[config.mk]
export PLATFORM = ihp-sg13g2
export DESIGN_NAME = tq_premute_ctrl_flat
export DESIGN_NICKNAME = d
export VERILOG_FILES = /design/src/rtl/tq_premute_if.sv /design/src/rtl/tq_premute_ctrl.sv /design/src/flat_wrapper.sv
export SDC_FILE = /design/constraint.sdc
export NUM_CORES = 1
export LEC_CHECK = 0
export ABC_AREA = 1
export ABC_CLOCK_PERIOD_IN_PS = 900
export BUFFER_PORTS_ARGS = -buffer_cell sg13g2_buf_4
export CAP_MARGIN = 0
export CORE_MARGIN = 20
export CORE_UTILIZATION = 50
export CTS_CLUSTER_DIAMETER = 100
export DETAILED_ROUTE_END_ITERATION = 10
export HOLD_SLACK_MARGIN = 0.15
export PLACE_DENSITY = 0.82
export SETUP_SLACK_MARGIN = 0.1
export SLEW_MARGIN = 20
export SYNTH_ARGS = -nofsm -noshare
export SYNTH_HDL_FRONTEND = slang
export SYNTH_SLANG_ARGS = --single-unit
export TNS_END_PERCENT = 20
[constraint.sdc]
create_clock -name clk -period 0.9 [get_ports clk]
set_input_delay 0.18 -clock clk [delete_from_list [all_inputs] [get_ports clk]]
set_output_delay 0.18 -clock clk [all_outputs]
set_load 0.005 [all_outputs]
[src/rtl/tq_premute_if.sv]
// Handshake bundle between the TQ block scheduler,
// the permutation sequencer and the transform datapath.
interface tq_premute_if #(
  parameter int CNT_W = 5
);
  logic             start;
  logic [1:0]       size;
  logic             inverse_in;
  logic             ds_ready;
  logic             busy;
  logic             row_valid;
  logic [CNT_W-1:0] row_idx;
  logic             pass;
  logic             en_8;
  logic             en_16;
  logic             en_32;
  logic             inverse;
  logic             done;

  modport master (
    output start,
    output size,
    output inverse_in,
    output ds_ready,
    input  busy,
    input  row_valid,
    input  row_idx,
    input  pass,
    input  en_8,
    input  en_16,
    input  en_32,
    input  inverse,
    input  done
  );

  modport slave (
    input  start,
    input  size,
    input  inverse_in,
    input  ds_ready,
    output busy,
    output row_valid,
    output row_idx,
    output pass,
    output en_8,
    output en_16,
    output en_32,
    output inverse,
    output done
  );
endinterface

[src/rtl/tq_premute_ctrl.sv]
// TQ permutation-stage sequencer: issues row slots for
// a row pass and a column pass with registered enables.
module tq_premute_ctrl #(
  parameter int GAP_CYCLES = 4,
  parameter int CNT_W      = 5
) (
  input  logic         clk,
  input  logic         rst,
  tq_premute_if.slave  bus
);

  typedef enum logic [1:0] {
    IDLE,
    RUN,
    GAP,
    DONE
  } state_t;

  state_t           state_q, state_d;
  logic [CNT_W-1:0] row_idx_q, row_idx_d;
  logic [CNT_W-1:0] last_q, last_d;
  logic [3:0]       gap_q, gap_d;
  logic             busy_q, busy_d;
  logic             valid_q, valid_d;
  logic             pass_q, pass_d;
  logic             en8_q, en8_d;
  logic             en16_q, en16_d;
  logic             en32_q, en32_d;
  logic             inv_q, inv_d;
  logic             done_q, done_d;

  localparam logic [3:0] GAP_LAST =
    4'(GAP_CYCLES - 1);

  function automatic logic [CNT_W-1:0]
    last_row(input logic [1:0] sz);
    logic [CNT_W-1:0] r;
    unique case (sz)
      2'b00:   r = CNT_W'(3);
      2'b01:   r = CNT_W'(7);
      2'b10:   r = CNT_W'(15);
      default: r = CNT_W'(31);
    endcase
    return r;
  endfunction

  always_comb begin
    state_d   = state_q;
    row_idx_d = row_idx_q;
    last_d    = last_q;
    gap_d     = gap_q;
    busy_d    = busy_q;
    valid_d   = valid_q;
    pass_d    = pass_q;
    en8_d     = en8_q;
    en16_d    = en16_q;
    en32_d    = en32_q;
    inv_d     = inv_q;
    done_d    = 1'b0;
    unique case (state_q)
      IDLE: begin
        if (bus.start) begin
          state_d   = RUN;
          busy_d    = 1'b1;
          valid_d   = 1'b1;
          pass_d    = 1'b0;
          row_idx_d = '0;
          last_d    = last_row(bus.size);
          en8_d     = |bus.size;
          en16_d    = bus.size[1];
          en32_d    = &bus.size;
          inv_d     = bus.inverse_in;
        end
      end
      RUN: begin
        if (bus.ds_ready) begin
          if (row_idx_q == last_q) begin
            valid_d   = 1'b0;
            row_idx_d = '0;
            if (pass_q) begin
              // Block ends: drop busy and the
              // block-wide controls together.
              state_d = DONE;
              done_d  = 1'b1;
              busy_d  = 1'b0;
              pass_d  = 1'b0;
              en8_d   = 1'b0;
              en16_d  = 1'b0;
              en32_d  = 1'b0;
              inv_d   = 1'b0;
            end else begin
              state_d = GAP;
              gap_d   = '0;
            end
          end else begin
            row_idx_d = row_idx_q + CNT_W'(1);
          end
        end
      end
      GAP: begin
        if (gap_q == GAP_LAST) begin
          state_d   = RUN;
          pass_d    = 1'b1;
          valid_d   = 1'b1;
          row_idx_d = '0;
        end else begin
          gap_d = gap_q + 4'd1;
        end
      end
      DONE: begin
        state_d = IDLE;
      end
      default: begin
        state_d = IDLE;
      end
    endcase
  end

  always_ff @(posedge clk or posedge rst) begin
    if (rst) begin
      state_q   <= IDLE;
      row_idx_q <= '0;
      last_q    <= '0;
      gap_q     <= '0;
      busy_q    <= 1'b0;
      valid_q   <= 1'b0;
      pass_q    <= 1'b0;
      en8_q     <= 1'b0;
      en16_q    <= 1'b0;
      en32_q    <= 1'b0;
      inv_q     <= 1'b0;
      done_q    <= 1'b0;
    end else begin
      state_q   <= state_d;
      row_idx_q <= row_idx_d;
      last_q    <= last_d;
      gap_q     <= gap_d;
      busy_q    <= busy_d;
      valid_q   <= valid_d;
      pass_q    <= pass_d;
      en8_q     <= en8_d;
      en16_q    <= en16_d;
      en32_q    <= en32_d;
      inv_q     <= inv_d;
      done_q    <= done_d;
    end
  end

  assign bus.busy      = busy_q;
  assign bus.row_valid = valid_q;
  assign bus.row_idx   = row_idx_q;
  assign bus.pass      = pass_q;
  assign bus.en_8      = en8_q;
  assign bus.en_16     = en16_q;
  assign bus.en_32     = en32_q;
  assign bus.inverse   = inv_q;
  assign bus.done      = done_q;

endmodule

[src/flat_wrapper.sv]
// flat-port wrapper written by rule: the top's interface ports become plain ports
module tq_premute_ctrl_flat 
#(
  parameter int GAP_CYCLES = 4,
  parameter int CNT_W      = 5
)
  (clk, rst, bus_start, bus_size, bus_inverse_in, bus_ds_ready, bus_busy, bus_row_valid, bus_row_idx, bus_pass, bus_en_8, bus_en_16, bus_en_32, bus_inverse, bus_done);
  tq_premute_if #(.CNT_W(CNT_W)) bus_i ();
  input  logic clk;
  input  logic rst;
  input wire logic [$bits(bus_i.start)-1:0] bus_start;
  input wire logic [$bits(bus_i.size)-1:0] bus_size;
  input wire logic [$bits(bus_i.inverse_in)-1:0] bus_inverse_in;
  input wire logic [$bits(bus_i.ds_ready)-1:0] bus_ds_ready;
  output wire logic [$bits(bus_i.busy)-1:0] bus_busy;
  output wire logic [$bits(bus_i.row_valid)-1:0] bus_row_valid;
  output wire logic [$bits(bus_i.row_idx)-1:0] bus_row_idx;
  output wire logic [$bits(bus_i.pass)-1:0] bus_pass;
  output wire logic [$bits(bus_i.en_8)-1:0] bus_en_8;
  output wire logic [$bits(bus_i.en_16)-1:0] bus_en_16;
  output wire logic [$bits(bus_i.en_32)-1:0] bus_en_32;
  output wire logic [$bits(bus_i.inverse)-1:0] bus_inverse;
  output wire logic [$bits(bus_i.done)-1:0] bus_done;
  assign bus_i.start = bus_start;
  assign bus_i.size = bus_size;
  assign bus_i.inverse_in = bus_inverse_in;
  assign bus_i.ds_ready = bus_ds_ready;
  assign bus_busy = bus_i.busy;
  assign bus_row_valid = bus_i.row_valid;
  assign bus_row_idx = bus_i.row_idx;
  assign bus_pass = bus_i.pass;
  assign bus_en_8 = bus_i.en_8;
  assign bus_en_16 = bus_i.en_16;
  assign bus_en_32 = bus_i.en_32;
  assign bus_inverse = bus_i.inverse;
  assign bus_done = bus_i.done;
  tq_premute_ctrl #(.GAP_CYCLES(GAP_CYCLES), .CNT_W(CNT_W)) u_core (.clk(clk), .rst(rst), .bus(bus_i));
endmodule
---- After elaboration in Yosys (flattened, before gate mapping) ----
Index checks and enable logic that the tools add are counted.
storage, ports and cells
  word-level logic and storage cells ...... 81
  flip-flop bits (word level) ............. 24
  input bits .............................. 7
  output and inout port bits .............. 13
operators by class
  mux-type cells .......................... 40
  equal/unequal tests ..................... 14
  reduce and logical (&&, ||, !) cells .... 13
  add/sub/neg operators ................... 2
operators with widths
  kind                                                                     number
  5-bit case mux with 3 select lines                                       2
  5-bit 2-to-1 mux                                                         4
  1-bit 2-to-1 mux                                                         17
  4-bit 2-to-1 mux                                                         4
  5-bit AND reduction                                                      3
  1-bit case mux with 2 select lines                                       5
  2-bit 2-to-1 mux                                                         4
  2-bit inequality test, second input constant                             4
  2-bit case mux with 4 select lines                                       1
  4-bit case mux with 2 select lines                                       1
  4-bit AND reduction                                                      2
  2-bit == test, second input constant                                     3
  2-bit by 1-bit inequality test with 1-bit output, second input constant  3
  1-bit case mux with 3 select lines                                       2
  5-bit by 1-bit adder with 5-bit output, second input constant            1
  5-bit == test                                                            1
  4-bit by 1-bit adder with 4-bit output, second input constant            1
  2-bit by 1-bit == test with 1-bit output, second input constant          2
  4-bit by 2-bit == test with 1-bit output, second input constant          1
  2-bit zero test                                                          2
  2-bit AND reduction                                                      2
  2-bit nonzero test                                                       2
  3-bit nonzero test                                                       1
  2-bit OR reduction                                                       1

---- Longest topological paths before layout ----
Gate-level depths: netlist of the first run.
  depth after elaboration ................. 4
  mapped depth ............................ 8
  mapped depth without buffers ............ 8

---- Worst setup path before layout of the first run ----
No wires, ideal clock.
  path kind ............................... reg-to-reg
  start point ............................. register u_core.state_q[1]
  end point ............................... register u_core.valid_q (netlist: u_core.bus.row_valid)
  data arrival time ....................... 798 ps
  path slack .............................. -25 ps
  stages on the path, launching flop included .. 7
  period minus slack after synthesis ...... 925 ps
  path buffers ............................ 0
  required time ........................... 773 ps
  setup time .............................. 127 ps
  cell sequence ........................... dfrbpq_1 > nor2_2 > a22oi_1 > nand2_2 > nor2_2 > nand2_1 > o21ai_1
on the way
  word-level cells in the longest chain between the ends .. 3
  elaborated cells between the ends (all ways) .. 10
  those cells by class .................... 6 x eq/ne; 1 x mux; 3 x reduce/logical
RTL lines
  item                                                                                             line                    source
  from (decl)                                                                                      tq_premute_ctrl.sv:19   state_t state_q, state_d;
  from (signal assigned)                                                                           tq_premute_ctrl.sv:134  state_q <= state_d;
  2-bit == test, or another cell as far along                                                      tq_premute_ctrl.sv:60   unique case (state_q)
  2-bit by 1-bit inequality test with 1-bit output (no source line), or another cell as far along  n/a
  5-bit AND reduction (no source line)                                                             n/a
  to (signal assigned)                                                                             tq_premute_ctrl.sv:139  valid_q <= valid_d;
  to (decl)                                                                                        tq_premute_ctrl.sv:24   logic valid_q, valid_d;
Several ways; a longest one is shown, not always the timed one.
A chain may end at the register's enable or synchronous reset.

---- Worst setup path in the final report of the first run ----
  start point ............................. register u_core.row_idx_q[1] (netlist: u_core.bus.row_idx[1])
  end point ............................... register u_core.busy_q (netlist: u_core.bus.busy)
on the way
  word-level cells in the longest chain between the ends .. 3
RTL lines
  item                                                               line                    source
  from (decl)                                                        tq_premute_ctrl.sv:20   logic [CNT_W-1:0] row_idx_q, row_idx_d;
  from (signal assigned)                                             tq_premute_ctrl.sv:135  row_idx_q <= row_idx_d;
  5-bit == test                                                      tq_premute_ctrl.sv:77   if (row_idx_q == last_q) begin
  2-bit by 1-bit inequality test with 1-bit output (no source line)  n/a
  5-bit AND reduction (no source line)                               n/a
  to (signal assigned)                                               tq_premute_ctrl.sv:138  busy_q <= busy_d;
  to (decl)                                                          tq_premute_ctrl.sv:23   logic busy_q, busy_d;
Every way passes these cells.

==> flow_summary_export.csv, run 1 <==
group,metric,value,unit
yosys,avgSynthCellArea,15.5,um2
sta,min_period,1.01,ns
grt,grt_max_degree,9,
yosys,yosysUniqueCellTypes,19,
floorplan,std_cell_rows,16,
route,wl_metal2,2540,um
yosys,ys.flop_type,"dfrbpq_1",
cells_and_area,nNetsFinal,221,
critical_path,path_class,"flop to flop",
yosys,yosysTopAreaCellShare,0.536,
clock_tree,clk_pin_slew,0.07,ns
placed_design,port_buffers,19,
pwr,ir_drop,25.8,mV
pwr,p_total,4250,uW
cells_and_area,multiInputGateArea,905,um2
cells_and_area,antenna_cells,0,
route,wl_metal3,1970,um
placed_design,dp_hpwl,3200,um
route,drt_iter0_drc,103,
route,ant_nets,0,
grt,grtUsageTotal,0.0638,
job,max_cap_viol_count,0,
grt,grt_pass1_wl,7620,um
floorplan,ioPinCount,20,
critical_path,crit_start,"u_core.bus.row_idx[1]",
yosys,synth_largest_area_cell,"dfrbpq_1",
yosys,ys_seq_area_frac,0.536,
critical_path,slowest_stage,"dfrbpq_2",
floorplan,coreArea,3890,um2
sta,drv_fanout,0,
placed_design,gp_congestion,0.511,
clock_tree,cts.sinks,23,
sta,setup-tns-final,-1.41,ns
cells_and_area,nFillCells,154,
status,violations,"setup timing",
clock_tree,cts_root_buf,"buf_2",
floorplan,fp.dieW,105,um
critical_path,crit_chain,"nor2_2, nand2_2, nand2_2, nand3_1, nand2_2, nand3_1, buf_4, nand2_2, nand2_2",
critical_path,worst_setup_path_end_kind,"flop",
floorplan,chipHeight,105,um
critical_path,arrival,1.11,ns
cells_and_area,final_cell_count_no_fill,215,
clock_tree,holdBufCountCts,0,
yosys,synth_cells,136,
critical_path,reg2reg_to,"u_core.bus.busy",
yosys,synth_nets,143,
sta,setup_violations,18,
cells_and_area,fin_util,0.781,
yosys,syn-cell-area,2100,um2
sta,rsz0062_at_grt,"true",
placed_design,placedCellCount,197,
grt,antenna_found_initial,0,
cells_and_area,fin_area,3040,um2
critical_path,path_max_fanout,5,
sta,finalWorstSetupSlack,-0.114,ns
route,num_vias,1222,
critical_path,slowest_delay,0.22,ns
min_path,hold_class,"primary input to flop",
critical_path,crit_path_end,"u_core.bus.busy",
critical_path,r2r_cells,9,
grt,grt_overflow,0,
route,avgViaCountPerCell,5.68,
sta,finalHoldViolCount,0,
sta,slew_headroom,0.937,
floorplan,dieArea,11000,um2
sta,fmaxAchievable,0.986,GHz
critical_path,reg2reg_setup_slack,-0.11,ns
route,finalWirelength,4830,um
critical_path,path_common_cell,"nand2_2",
clock_tree,cts_tree,"built",
floorplan,initial_core_util,0.541,
grt,grt_pass1_vias,1265,
yosys,ys_warn_count,1,
yosys,ys_ff_latch,23,
route,post-route-drc-count,0,
clock_tree,htree_num_levels,2,
route,dr.pass1.iters,4,
clock_tree,cts_buffers,5,
critical_path,r2r_start,"u_core.bus.row_idx[1]",
cells_and_area,drive_above_1_share,0.349,
placed_design,placed_area,2710,um2
floorplan,nWellTaps,0,
sta,min_period_over_period,1.13,
clock_tree,insertion_delay,0.20,ns
route,dr.max_layer_used,"Metal4",
route,wl_metal4,332,um
cells_and_area,seqCellArea,1140,um2
yosys,synth.area.top_cells,"dfrbpq_1, nand2_1, o21ai_1, inv_1, xnor2_1",
cells_and_area,area_growth,44.4,%
sta,slew_viol_final,0,
clock_tree,clock_path_buffers,2,
critical_path,critPathLaunchType,"flop",
status,outcome,"complete, but fails checks",
critical_path,worstPathRequired,1.00,ns
sta,tightest_slew,0.159,ns
sta,clock-skew-final,0.00783,ns
route,wire_per_inst,22.5,um
pwr,p_leak,0.0800,uW
pwr,p_per_area,1400,nW/um2
registers in the layout (all words and copies together), names as in the netlist:
signal / cells
u_core.bus.en_16: 1
u_core.bus.en_32: 1
u_core.bus.done: 1
u_core.bus.en_8: 1
u_core.bus.pass: 1
u_core.bus.row_valid: 1
u_core.gap_q: 4
u_core.state_q: 2
u_core.bus.inverse: 1
u_core.bus.busy: 1
u_core.bus.row_idx: 5
u_core.last_q: 4
through the flow:
step                      hold slack (ns)  setup WS, ns
after global routing                0.153        -0.187
after detailed placement            0.287       -0.0585
after CTS                           0.157       -0.0567
after floorplan                     0.267        0.0104
final                               0.168        -0.114
after global placement              0.277       -0.0202
cells by family (layout without fill, tap and decap cells):
logic type,after synthesis,count (layout),synth area share
and+or+nand+nor,60,60,0.242
DFF,23,23,0.536
AOI/OAI and AO/OA,23,23,0.101
buffers and inverters,21,100,0.0595
xor gates and xnor gates,9,9,0.0621
report_power, final:
part           total [uW]  switching, uW  internal (uW)
Sequential           2050            175           1870
Clock                 366            226            140
Combinational        1840            940            896
Total                4250           1340           2910
how the worst min path moves through the flow:
stage | startpoint | to | slack, ns | depth (start not counted)
after CTS | bus_size[1] | u_core.last_q[3] | 0.16 | 3
after detailed placement | u_core.bus.en_32 | u_core.bus.en_32 | 0.29 | 2
after global placement | u_core.gap_q[2] | u_core.gap_q[2] | 0.28 | 2
after global routing | bus_size[0] | u_core.last_q[4] | 0.15 | 3
final | bus_size[0] | u_core.last_q[4] | 0.17 | 3
after floorplan | u_core.gap_q[2] | u_core.gap_q[2] | 0.27 | 2
layout make-up:
cell class                 instances  area share
multi-input combinational         92       0.298
clock inverter                     1     0.00179
sequential                        23       0.377
timing repair buffer              71       0.257
clock buffer                       7      0.0197
inverter                          21      0.0460
routing by layer:
| layer | track usage | vias up |
|---|---|---|
| Metal1 | - | 613 |
| Metal2 | 0.172 | 543 |
| Metal3 | 0.0924 | 66 |
| Metal4 | 0.00226 | 0 |
| Metal5 | 0 | - |
repair_timing:
action / in CTS / in global routing
resized for setup: 21 / 19
hold endpoints to repair: 0 / 0
setup buffers: 7 / 3
gates cloned: 0 / 0
setup endpoints to repair: 25 / 27
pin swaps: 11 / 13
Yosys cell counts (all sizes together) (2+ instances only):
| master | number |
|---|---|
| nand4 | 2 |
| dfrbpq | 23 |
| nand3 | 10 |
| nand2 | 33 |
| a22oi | 2 |
| a21oi | 2 |
| xnor2 | 7 |
| inv | 21 |
| nor2 | 8 |
| nand2b | 2 |
| nor2b | 2 |
| xor2 | 2 |
| o21ai | 19 |
cell usage in the layout, fill, tap and decap left out:
master and instances:
nor2_2 4, inv_1 18, nand3_1 10, buf_4 19
inv_2 1, nand3b_1 1, dfrbpq_2 10, nor2_1 4
buf_1 39, o21ai_1 19, nand2_2 17, buf_2 13
nand4_1 2, nand2b_1 2, inv_8 1, nor2b_1 2
xor2_1 2, nor4_1 1, inv_4 2, nand2_1 16
xnor2_1 7, dfrbpq_1 13, buf_8 7, nor3_2 1
a22oi_1 2, a21oi_1 2
critical path, delay by kind of cell, from the launching register on:
family                 cells  cell delay [ns]
buffers and inverters      1             0.11
DFF                        1             0.22
and+or+nand+nor            8             0.57
Power figures use the tool's default switching activity.
==> inputs of run 2 (changes only) <==
--- a/config.mk
+++ b/config.mk
@@ -14,6 +14,7 @@
 export CTS_CLUSTER_DIAMETER = 100
 export DETAILED_ROUTE_END_ITERATION = 10
 export HOLD_SLACK_MARGIN = 0.15
+export MAX_ROUTING_LAYER = Metal4
 export PLACE_DENSITY = 0.82
 export SETUP_SLACK_MARGIN = 0.1
 export SLEW_MARGIN = 20
==> run 2 against run 1 <==
The run still ends with setup timing unresolved. Combinational power grew 5%. Critical path depth did not move. Register-to-register slack got worse by 0.04 ns. Flip-flop and latch count did not move. Utilization increased by 1.3 points. Cell count is 1.9% higher.
==> flow_summary_export.csv, run 2 (same netlist as run 1, synthesis figures left out) <==
group,metric,value,unit
grt,antenna_found_initial,0,
floorplan,chipHeight,105,um
clock_tree,clk_pin_slew,0.08,ns
route,ant_nets,0,
critical_path,critPathTopFamily,"simple AND/OR/NAND/NOR gates",
pwr,swShare,0.327,
route,dr.pass1.iters,4,
min_path,hold-path-cell-count,3,
clock_tree,cts.sinks,23,
sta,slew_headroom,0.934,
critical_path,reg2reg_to,"u_core.bus.row_idx[4]",
grt,grt_pass1_vias,1286,
critical_path,reg2reg_setup_slack,-0.15,ns
route,avgViaCountPerCell,6.00,
critical_path,r2r_cells,9,
clock_tree,htree_num_levels,2,
grt,grt_max_degree,9,
sta,fmaxAchievable,0.951,GHz
placed_design,gp_congestion,0.633,
clock_tree,cts_tree,"built",
clock_tree,clock_path_buffers,2,
route,wire_per_inst,24.1,um
floorplan,nWellTaps,0,
critical_path,critPathLaunchType,"flop",
pwr,p_total,4370,uW
min_path,hold-path-endpoint,"u_core.last_q[4]",
status,outcome,"complete, but fails checks",
route,wl_metal3,2100,um
pwr,power_frac_clock,0.087,
critical_path,r2r_start,"u_core.gap_q[3]",
sta,tightest_slew,0.165,ns
sta,slew_viol_final,0,
cells_and_area,fin_area,3090,um2
grt,grt_pass1_wl,7680,um
critical_path,crit_chain,"inv_1, nand2_2, buf_1, nor3_2, nand2b_1, nand2_2, inv_4, nand3_1, o21ai_1",
min_path,hold_class,"primary input to flop",
route,num_vias,1315,
sta,drv_fanout,0,
cells_and_area,mostFrequentLayoutCell,"buf_1",
status,violations,"setup timing",
sta,finalHoldViolCount,0,
pwr,p_per_area,1410,nW/um2
pwr,p_int,2940,uW
placed_design,dp_hpwl,3200,um
pwr,ir_drop,16.5,mV
cells_and_area,final_cell_mix,"buf_1, nand2_2, o21ai_1, buf_4, inv_1",
cells_and_area,drive_above_1_share,0.370,
pwr,combPwrFrac,0.443,
grt,grtUsageTotal,0.0894,
pwr,p_leak,0.0797,uW
floorplan,std_cell_rows,16,
sta,rsz0062_at_grt,"true",
clock_tree,cts_root_buf,"buf_2",
clock_tree,cts_buffers,5,
placed_design,place_ws,-0.0585,ns
critical_path,path_common_cell,"nand2_2",
sta,min_period_over_period,1.17,
critical_path,path_max_fanout,8,
cells_and_area,antenna_cells,0,
placed_design,placed_area,2710,um2
cells_and_area,area_growth,46.9,%
sta,min_period,1.05,ns
critical_path,slowest_stage,"dfrbpq_1",
critical_path,slowest_delay,0.20,ns
sta,clock-skew-final,0.00887,ns
sta,setup_violations,19,
min_path,hold_start,"bus_size[0]",
route,drt_iter0_drc,242,
floorplan,dieArea,11000,um2
route,post-route-drc-count,0,
floorplan,ioPinCount,20,
critical_path,path_class,"flop to flop",
sta,finalWorstSetupSlack,-0.151,ns
sta,hold_ws,0.152,ns
job,max_cap_viol_count,0,
grt,grt_overflow,0,
cells_and_area,nNetsFinal,225,
placed_design,port_buffers,19,
floorplan,fp.dieW,105,um
route,wl_metal2,2600,um
pwr,p_sw,1430,uW
critical_path,worst_setup_path_end_kind,"flop",
floorplan,coreArea,3890,um2
clock_tree,insertion_delay,0.21,ns
route,finalWirelength,5270,um
critical_path,worst-path-buf-inv,3,
critical_path,arrival,1.13,ns
floorplan,initial_core_util,0.541,
critical_path,worstPathRequired,0.98,ns
cells_and_area,fin_util,0.794,
route,wl_metal4,569,um
cells_and_area,largest_reg_flops,5,
pwr,seqPwrFrac,0.471,
-- run 2: changes by cell type in the layout (fill, tap and decap cells not counted), sizes merged --
cell  before  now
buf       78   82
-- run 2: worst max path at each step --
stage,start,endpoint,slack [ns],cells past startpoint
after global placement,u_core.bus.row_idx[0],u_core.state_q[0],-0.02,9
after global routing,u_core.gap_q[3],u_core.bus.row_valid,-0.21,9
after floorplan,u_core.state_q[0],u_core.bus.row_idx[0],0.01,7
after detailed placement,u_core.last_q[3],u_core.bus.row_valid,-0.06,8
final,u_core.gap_q[3],u_core.bus.row_idx[4],-0.15,9
after CTS,u_core.bus.row_idx[2],u_core.gap_q[2],-0.06,6
-- run 2: metal layers --
layer   global-route usage  part of all wire
Metal2               0.173              0.49
Metal3              0.0924              0.40
Metal4             0.00226              0.11
Metal5                   -                 0
-- run 2: power groups by stage --
stage,clock [uW],combinational (uW),sequential (uW)
CTS,374,1580,2030
finish,378,1930,2060
global placement,0,1370,2030
floorplan,0,705,2050
global route,406,2090,2080
detailed placement,0,1440,2040
-- run 2: through the flow --
stage                     TNS [ns]  std cells
final                        -2.24        219
after global routing         -3.53        219
after CTS                   -0.537        212
after detailed placement    -0.361        197
after global placement      -0.171        197
after floorplan                  0        136
-- run 2: worst min-delay path, cell delays in order --
cell and delay, ns:
buf_4 0.06, nand3_1 0.05, o21ai_1 0.05
-- run 2: final cells by class --
class	instances	area, um2
sequential	23	1140
multi-input combinational	92	920
timing repair buffer	75	813
fill	137	802
inverter	21	145
clock buffer	7	59.9
clock inverter	1	5.44
-- run 2: timing repair --
item                                    CTS  global route
cloned                                    0             0
pin swaps                                11            15
endpoints found under the setup margin   25            27
hold endpoints to repair                  0             0
hold buffers                              0             0
resized for setup                        21            26
setup buffers                             7             7
==> inputs of run 3 (changes only) <==
--- a/config.mk
+++ b/config.mk
@@ -10,14 +10,14 @@
 export BUFFER_PORTS_ARGS = -buffer_cell sg13g2_buf_4
 export CAP_MARGIN = 0
 export CORE_MARGIN = 20
-export CORE_UTILIZATION = 50
+export CORE_UTILIZATION = 51
+export CTS_BUF_LIST = sg13g2_buf_4 sg13g2_buf_8
 export CTS_CLUSTER_DIAMETER = 100
 export DETAILED_ROUTE_END_ITERATION = 10
 export HOLD_SLACK_MARGIN = 0.15
 export MAX_ROUTING_LAYER = Metal4
-export PLACE_DENSITY = 0.82
+export PLACE_DENSITY = 0.84
 export SETUP_SLACK_MARGIN = 0.1
-export SLEW_MARGIN = 20
 export SYNTH_ARGS = -nofsm -noshare
 export SYNTH_HDL_FRONTEND = slang
 export SYNTH_SLANG_ARGS = --single-unit
==> run 3 against run 2 <==
The flow still finishes with violations (setup timing). Via count down 4.9%. Cell area fell by 3.3%. Clock-buffer cell count decreased by 2. Routed wire length down 6.4%. Utilization is 2.1 points lower.
==> flow_summary_export.csv, run 3 (same netlist as run 1, synthesis figures left out) <==
group,metric,value,unit
placed_design,dp_hpwl,3270,um
cells_and_area,nFillCells,155,
critical_path,arrival,1.10,ns
cells_and_area,final_cell_mix,"buf_1, buf_4, o21ai_1, inv_1, nand2_1",
critical_path,path_max_fanout,8,
pwr,ir_drop,13.6,mV
placed_design,port_buffers,19,
pwr,power_frac_clock,0.101,
critical_path,crit_start,"u_core.state_q[0]",
sta,tightest_slew,0.275,ns
floorplan,initial_core_util,0.545,
sta,drv_fanout,0,
critical_path,path_common_cell,"inv_4",
floorplan,nWellTaps,0,
critical_path,reg2reg_to,"u_core.bus.row_idx[2]",
job,max_cap_viol_count,0,
critical_path,r2r_cells,7,
sta,rsz0062_at_grt,"true",
route,ant_nets,0,
sta,slew_headroom,0.890,
cells_and_area,mostFrequentLayoutCell,"buf_1",
grt,grt_max_degree,9,
clock_tree,htree_num_levels,2,
floorplan,std_cell_rows,16,
route,wire_per_inst,22.7,um
critical_path,critPathLaunchType,"flop",
clock_tree,cts.sinks,23,
grt,grt_pass1_wl,7300,um
status,violations,"setup timing",
route,num_vias,1250,
cells_and_area,largest_reg_flops,5,
critical_path,worstPathRequired,0.96,ns
route,avgViaCountPerCell,5.76,
critical_path,r2r_start,"u_core.state_q[0]",
floorplan,fp.dieW,104,um
sta,setup_violations,19,
route,post-route-drc-count,0,
clock_tree,cts_root_buf,"buf_4",
pwr,seqPwrFrac,0.479,
sta,finalWorstSetupSlack,-0.142,ns
sta,min_period,1.04,ns
min_path,hold_class,"primary input to flop",
grt,grtUsageTotal,0.0883,
route,drt_iter0_drc,74,
route,wl_metal2,2490,um
sta,slew_viol_final,0,
pwr,p_total,4290,uW
critical_path,slowest_delay,0.24,ns
grt,antenna_found_initial,0,
sta,finalHoldViolCount,0,
route,dr.pass1.iters,4,
sta,min_period_over_period,1.16,
clock_tree,cts_buffers,5,
clock_tree,insertion_delay,0.20,ns
sta,fmaxAchievable,0.960,GHz
floorplan,ioPinCount,20,
pwr,combPwrFrac,0.420,
cells_and_area,drive_above_1_share,0.327,
floorplan,dieArea,10900,um2
pwr,p_int,2950,uW
cells_and_area,antenna_cells,0,
critical_path,critPathTopFamily,"compound AO/OA/AOI/OAI gates",
pwr,p_leak,0.0798,uW
min_path,hold-path-cell-count,3,
route,wl_metal3,1920,um
critical_path,path_class,"flop to flop",
clock_tree,clk_pin_slew,0.04,ns
sta,clock-skew-final,0.00406,ns
critical_path,worst-path-buf-inv,2,
status,outcome,"complete, but fails checks",
pwr,p_sw,1340,uW
floorplan,chipHeight,104,um
floorplan,coreArea,3860,um2
min_path,hold-path-endpoint,"u_core.bus.en_16",
critical_path,reg2reg_setup_slack,-0.14,ns
cells_and_area,multiInputGateArea,913,um2
placed_design,place_ws,-0.121,ns
clock_tree,cts_tree,"built",
grt,grt_overflow,0,
route,finalWirelength,4930,um
pwr,p_per_area,1440,nW/um2
placed_design,gp_congestion,0.636,
pwr,swShare,0.313,
critical_path,slowest_stage,"a22oi_1",
cells_and_area,seqCellArea,1140,um2
grt,grt_pass1_vias,1177,
clock_tree,holdBufCountCts,0,
critical_path,crit_chain,"inv_4, nor2_2, a22oi_1, nand2_2, inv_4, nand3_1, o21ai_1",
cells_and_area,area_growth,41.9,%
cells_and_area,nNetsFinal,224,
clock_tree,clock_path_buffers,2,
critical_path,worst_setup_path_end_kind,"flop",
sta,hold_ws,0.170,ns
min_path,hold_start,"bus_size[1]",
route,wl_metal4,519,um
-- run 3: routing by layer --
| metal | track usage | part of all wire | up-vias |
|---|---|---|---|
| Metal5 | - | 0 | - |
| Metal4 | 0.00501 | 0.11 | 0 |
| Metal3 | 0.0844 | 0.39 | 78 |
| Metal2 | 0.177 | 0.51 | 552 |
| Metal1 | - | - | 620 |
-- run 3: cell type report --
type                       instances  share of cell area
timing repair buffer              74               0.240
clock buffer                       5              0.0243
multi-input combinational         92               0.306
clock inverter                     2             0.00365
inverter                          21              0.0438
sequential                        23               0.383
-- run 3: what timing repair did --
action                                  in CTS  in global routing
gates resized for setup                     12                 16
setup buffers                               11                  8
endpoints found under the setup margin      24                 26
pin swaps                                    7                 14
-- run 3: worst max-delay path by stage --
stage                                  to  slack [ns]  depth (start not counted)
global placement          u_core.bus.busy       -0.05                          8
CTS                    u_core.bus.inverse       -0.03                          7
floorplan           u_core.bus.row_idx[0]        0.01                          7
detailed placement        u_core.bus.busy       -0.12                          8
finish              u_core.bus.row_idx[2]       -0.14                          7
global route              u_core.gap_q[3]       -0.21                          9
-- run 3: worst reg2reg max path: stages, from the launching register on --
cell and delay [ns]:
dfrbpq_2 0.21, inv_4 0.04, nor2_2 0.04, a22oi_1 0.24, nand2_2 0.15, inv_4 0.07, nand3_1 0.10, o21ai_1 0.07
-- run 3: through the flow --
stage | util | std cells | TNS, ns | area, um2
3_3_place_gp | 0.688 | 191 | -0.321 | 2650
2_1_floorplan | - | 136 | 0 | 2110
4_1_cts | 0.741 | 209 | -0.281 | 2860
6_report | 0.773 | 217 | -2.09 | 2980
5_1_grt | 0.773 | 217 | -3.21 | 2980
3_5_place_dp | 0.688 | 191 | -0.997 | 2650
-- run 3: power by group through the flow --
stage | registers, uW | logic (uW) | clock network, uW
global placement | 2030 | 1300 | 0
global route | 2070 | 1970 | 484
CTS | 2030 | 1540 | 436
finish | 2050 | 1800 | 433
detailed placement | 2050 | 1370 | 0
floorplan | 2050 | 705 | 0
